**src/rtl/uart_tx_arbiter.sv**
```systemverilog
// uart_tx_arbiter: round-robin share of one byte-wide UART transmitter
// among NUM_REQ 16-bit producers; frames are [header], LSB, MSB.
module uart_tx_arbiter #(
    parameter int NUM_REQ = 4,
    parameter bit HDR_EN  = 1'b1
) (
    input  logic                  clk,
    input  logic                  rst,
    input  logic [NUM_REQ-1:0]    req,
    input  logic [16*NUM_REQ-1:0] data_in,
    output logic [NUM_REQ-1:0]    ack,
    input  logic                  TxD_busy,
    output logic                  TxD_start,
    output logic [7:0]            TxD_data,
    output logic                  busy,
    output logic [3:0]            cur_ch
);

    typedef enum logic [2:0] {
        IDLE,
        LOAD,
        SEND,
        GAP,
        WAIT
    } state_t;

    state_t              state;
    logic [15:0]         hold;
    logic [1:0]          cnt;
    logic [3:0]          ptr;
    logic [3:0]          pick;
    logic                found;
    logic [NUM_REQ-1:0]  grant;
    logic [15:0]         sel_word;
    logic [7:0]          byte_sel;

    // Winner is the set bit closest above ptr, wrapping modulo NUM_REQ.
    always_comb begin : arb
        int best;
        best  = NUM_REQ;
        pick  = '0;
        found = 1'b0;
        for (int i = 0; i < NUM_REQ; i++) begin
            if (req[i] &&
                ((i + NUM_REQ - 1 - int'(ptr)) % NUM_REQ) < best) begin
                best  = (i + NUM_REQ - 1 - int'(ptr)) % NUM_REQ;
                pick  = 4'(i);
                found = 1'b1;
            end
        end
    end

    always_comb begin
        grant    = '0;
        sel_word = '0;
        for (int i = 0; i < NUM_REQ; i++) begin
            if (pick == 4'(i)) begin
                grant[i] = found;
                sel_word = data_in[16*i +: 16];
            end
        end
    end

    always_comb begin
        unique case (cnt)
            2'd0:    byte_sel = {4'hA, cur_ch};
            2'd1:    byte_sel = hold[7:0];
            default: byte_sel = hold[15:8];
        endcase
    end

    assign busy = (state != IDLE);

    always_ff @(posedge clk or negedge rst) begin
        if (!rst) begin
            state     <= IDLE;
            hold      <= '0;
            cnt       <= '0;
            ptr       <= 4'(NUM_REQ - 1);
            ack       <= '0;
            TxD_start <= 1'b0;
            TxD_data  <= '0;
            cur_ch    <= '0;
        end else begin
            ack       <= '0;
            TxD_start <= 1'b0;
            unique case (state)
                IDLE: begin
                    if (found) begin
                        hold   <= sel_word;
                        cur_ch <= pick;
                        ptr    <= pick;
                        ack    <= grant;
                        cnt    <= HDR_EN ? 2'd0 : 2'd1;
                        state  <= LOAD;
                    end
                end
                LOAD: begin
                    TxD_data <= byte_sel;
                    if (!TxD_busy) begin
                        TxD_start <= 1'b1;
                        state     <= SEND;
                    end
                end
                SEND: state <= GAP;
                // gives the transmitter a cycle to raise TxD_busy
                GAP:  state <= WAIT;
                WAIT: begin
                    if (!TxD_busy) begin
                        if (cnt == 2'd2) begin
                            state <= IDLE;
                        end else begin
                            cnt   <= cnt + 2'd1;
                            state <= LOAD;
                        end
                    end
                end
                default: state <= IDLE;
            endcase
        end
    end

endmodule
```
**config.mk**
```make
export PLATFORM = asap7
export DESIGN_NAME = uart_tx_arbiter
export DESIGN_NICKNAME = d
export VERILOG_FILES = /design/src/rtl/uart_tx_arbiter.sv
export SDC_FILE = /design/constraint.sdc
export NUM_CORES = 1
export LEC_CHECK = 0
export ABC_AREA = 1
export BUFFER_PORTS_ARGS = -buffer_cell BUFx2_ASAP7_75t_R
export CAP_MARGIN = 20
export CORE_AREA = 1.5 1.5 7.9 14.3
export CORNER = TC
export DETAILED_ROUTE_END_ITERATION = 10
export DIE_AREA = 0 0 9.4 15.8
export GPL_TIMING_DRIVEN = 0
export PLACE_DENSITY_LB_ADDON = 0.1
export SYNTH_ARGS = -nofsm -noshare
export SYNTH_HDL_FRONTEND = slang
export SYNTH_SLANG_ARGS = --single-unit
```
**constraint.sdc**
```tcl
# times in ps, capacitances in fF
create_clock -name clk -period 340 [get_ports clk]
set_input_delay 68 -clock clk [delete_from_list [all_inputs] [get_ports clk]]
set_output_delay 68 -clock clk [all_outputs]
set_load 1 [all_outputs]
```
-- Yosys cells after proc, flatten, opt, wreduce, memory -nomap -nowiden
Index checks and enable logic that the tools add are counted.
W data, S select, Z words.
- reductions and logical operators: 16
- order comparisons: 4
- add/subtract/negate cells: 5
- bitwise operators: 4
- mux-type cells: 32
- eq/ne operators: 13
- operator list (kind ; number):
    $lt A3 B32 Y1 ; 3
    $mux W32 ; 3
    $mux W16 ; 4
    $mux W4 ; 4
    $pmux W8 S2 ; 1
    $pmux W3 S5 ; 1
    $sub A3 B4 Y5 const A ; 3
    $mux W1 ; 12
    $mux W3 ; 3
    $eq A4 B2 Y1 const B ; 2
    $ne A2 B2 Y1 const B ; 4
    $reduce_or A2 Y1 ; 4
    $eq A3 B2 Y1 const B ; 2
    $mux W2 ; 3
    $sub A2 B4 Y5 const A ; 1
    $and A1 B1 Y1 ; 4
    $eq A4 B1 Y1 const B ; 1
    $logic_and A1 B1 Y1 ; 4
    $logic_not A4 Y1 ; 1
    $lt A3 B4 Y1 const B ; 1
    $pmux W2 S2 ; 1
    $reduce_and A4 Y1 ; 1
    $eq A3 B1 Y1 const B ; 1
    $eq A3 B3 Y1 const B ; 1
    other kinds (9) ; 9
- bits in registers: 42
- logic and storage cells: 82

-- Longest topological paths before layout
- depth in word-level cells: 20
- gate-level depth with buffers: 11
- gate-level depth less buffers: 8

-- Least setup slack after synthesis
No wires, ideal clock.
- path type: flip-flop to flip-flop
- start point: register ptr[1]
- end point: register hold[11]
- data arrival time: 260.9 ps
- data required time: 317.7 ps
- path buffers: 2
- library setup time: 22.3 ps
- slack: 56.8 ps
- clock period less this slack: 283.2 ps
- stages on the path, launching flop included: 11
- cell sequence: DFFASRHQNx1 -> INVx1 -> NOR2x1 -> OAI21x1 -> AOI21x1 -> BUFx3 -> BUFx3 -> NAND2x1 -> OAI21x1 -> NOR2x1 -> AOI21x1
- longest elaborated chain between the ends: 20
- elaborated cells on any way between the ends: 39
- those cells by class: add/sub (4); order compare (4); eq/ne (3); mux (14); bitwise (4); reduce/logical (10)
- ends and longest elaborated chain (element ; RTL line ; text):
    start: declaration ; 30 ; logic [3:0] ptr;
    start signal: assignment ; 79 ; ptr <= 4'(NUM_REQ - 1);
    start signal: assignment ; 92 ; ptr <= pick;
    $sub A2 B4 Y5 ; 45, 46 ;
    $reduce_or A2 Y1 (no line) ; n/a ;
    $and A1 B1 Y1 (no line) ; n/a ;
    $lt A3 B4 Y1 ; 45 ; ((i + NUM_REQ - 1 - int'(ptr)) % NUM_REQ) < best) begin
    $logic_and A1 B1 Y1 ; 44 ; if (req[i] &&
    $mux W32 ; 44 ;
    $lt A3 B32 Y1 ; 45 ;
    $logic_and A1 B1 Y1 ; 44 ;
    $mux W32 ; 44 ;
    $lt A3 B32 Y1 ; 45 ;
    $logic_and A1 B1 Y1 ; 44 ;
    $mux W32 ; 44 ;
    $lt A3 B32 Y1 ; 45 ;
    $logic_and A1 B1 Y1 ; 44 ;
    $mux W4 ; 44 ;
    $logic_not A4 Y1 ; 57 ; if (pick == 4'(i)) begin
    $mux W16 (4 in a row) ; 57 ;
    end signal: assignment ; 90 ; hold <= sel_word;
    end: declaration ; 28 ; logic [15:0] hold;
Several ways; a longest one is shown, not always the timed one.
A chain may end at the register's enable or synchronous reset.

-- Worst setup path after layout
- start point: register ptr[1]
- end point: register hold[7]
The elaborated chain is that of the path after synthesis.

==> reports/metrics.cfg <==
[yosys]
yosys.area_share.simple=0.267
synthCells=322
ys_warn_count=1
ys.flop_type=DFFASRHQNx1
synth_area_leader_cell=DFFASRHQNx1
synthXorXnorAreaFrac=0
synth_top_cell_area_share=0.357
synth_compound_area_frac=0.254
synth_async_sr_flop_share=1.00
ys_top_cells_by_area=DFFASRHQNx1 36%, AOI21x1 10%, OAI21x1 8.1%, INVx1 7.7%, NOR3x1 6.4%
synth_cell_types=27
synth_seq_cells=38
synth_comb_area_leader=simple AND/OR/NAND/NOR gates
synth_area_per_cell_um2=0.125
synth-adder-area-share=0
synth_area_um2=40.4
synth-seq-area-share=0.357

[power]
p_per_area_nw_per_um2=16300
max-vdd-ir-drop_uv=3350
total_leakage_power_nw=33.9

[sta]
finalClockSkew_ps=2.64
tns_ps=0
hold_viol=0
setup_viol=0
max_freq_mhz=3220
rsz0062_at_grt=no
maxSlewHeadroom=0.458
fin_ws_ps=29.7
hold_slack_ps=34.4
finalCritPeriodShare=0.913
slew_viol_final=0
tightestPinTransition_ps=174
period_minus_slack_ps=310

[clock_network]
holdBufCountCts=0
clockBufferDepth=2
cts_setup_buffers=0
clk_pin_slew_ps=20
clkLatencyLatePin_ps=54
clkSinkCount=38
numCtsBuffers=5
cts-root-buf=BUFx4
h-tree-depth=2
cts_tree=built
cts_resized=0

[final_layout]
stdcell_count=543
nNetsFinal=523
fin_util=0.652
drive_gt1_frac=0.310
syn2layout_area_growth_pct=27.8
fillers=473
n_antenna_cell=0

[placed_design]
globalplace.congestion=0.496
dpl.hpwl_um=719
dp.cells=537
place_ws_ps=25.8
io_buffers=85

[setup_path]
start_kind=flip-flop
cp.required_ps=377
critical_path_class=reg2reg
endpoint_kind=flip-flop
crit_fanout=10
crit_arrival_ps=347

[grt]
grt_max_degree=39
grt_pass1_vias=2938
grt_pass1_wl_mm=1.34
overflow=0
grt.total_usage=0.0703

[floorplanning]
die_y_um=15.8
die_width_um=9.40
design.core.area_um2=79.1
io_pins=89
rows=46
dieArea_um2=149
start_util=0.511

[routing]
wirelength_um=815
dr.pass1.iters=2
routedWlPerCell_um=1.50
ant_nets=0
via_per_inst=5.33
drc=0
vias=2894
drt_iter0_drc=35

[worst_hold_path]
hold_path_class=in2reg

[run]
cap_violations=0

[outcome]
status=completed

## worst max-delay path, cell delays in order (launching register included)
cell	delay, ps
DFFASRHQNx1	82
INVx1	34
NAND2x1	22
OAI21x1	14
OAI21x1	28
NAND2x2	34
BUFx12f	31
OAI21x1	16
NOR2x1	13
AOI21x1	13
## Yosys cell counts, drive strengths merged, types with 2 or more instances
master	number
AND2	21
AND3	4
AO21	11
AO22	3
AOI21	36
AOI22	2
BUF	17
DFFASRHQN	38
INV	71
NAND2	32
NOR2	28
NOR3	17
OA21	4
OA22	2
OAI21	28
OAI22	2
OR3	2
## layout make-up
type                    count  area, um2  area share
tie cells                  40       1.75      0.0339
clock buffers               6      0.685      0.0133
flip-flops and latches     38       14.4       0.279
inverters                  71       3.11      0.0602
multi-input cells         194       21.1       0.408
plain buffers              17       1.72      0.0333
well taps                  92       2.68      0.0520
repair buffers             85       6.20       0.120
## flip-flops by register name, indices dropped and copies added, names as in the netlist
| name | cells |
|---|---|
| hold | 16 |
| TxD_data | 8 |
| ack | 4 |
| state | 3 |
| cnt | 2 |
| cur_ch | 2 |
| ptr | 2 |
| TxD_start | 1 |
## metrics by stage
| stage | cell area [um2] | power (mW) |
|---|---|---|
| 2_1_floorplan | 42.1 | 0.681 |
| 3_3_place_gp | 50.9 | 0.768 |
| 3_5_place_dp | 50.9 | 0.774 |
| 4_1_cts | 51.6 | 0.847 |
| 5_1_grt | 51.6 | 0.880 |
| 6_report | 51.6 | 0.840 |
## power breakdown
group / total (mW) / internal [mW] / leakage [nW] / switching [mW]
registers: 0.258 / 0.218 / 6.58 / 0.0403
clock network: 0.0749 / 0.0365 / 0.836 / 0.0384
logic: 0.507 / 0.218 / 26.5 / 0.289
## cell usage in the layout (no fill, tap or decap), drive strengths merged
cell,count
DFFASRHQN,38
BUF,108
NAND2,32
NOR2,28
TIEHI,38
AOI22,2
OR4,1
AND3,4
AOI21,36
AO21,11
INV,71
OA21,4
OAI22,2
OAI21,28
TIELO,2
AND2,21
AO22,3
NOR3,17
AOI211,1
OR3,2
OA22,2
## final timing paths
path                            start         to  slack (ps)  depth (start not counted)
max                            ptr[1]    hold[7]          30                          9
min in group asynchronous         rst   state[0]          39                          1
min                        data_in[5]    hold[5]          34                          3
max reg2reg                    ptr[1]    hold[7]          30                          9
min reg2reg                 cur_ch[0]  cur_ch[0]          57                          1
max in group asynchronous         rst     ptr[1]         218                          1
## cells by family after synthesis
kind of cell           after synthesis
AO/OA/AOI/OAI                       89
buffers and inverters               88
flip-flops                          38
other                                2
AND/OR/NAND/NOR                    105
## per-layer routing
layer,up-vias,part of all wire,GRT usage,routed length (um)
M7,-,0,0,0
M6,0,0,0,0
M5,0,0.086,0.0406,70
M4,44,0.092,0.0294,75
M3,135,0.52,0.154,422
M2,1499,0.30,0.118,246
M1,1216,-,-,-
No activity file was read; power rests on OpenSTA's default activity.
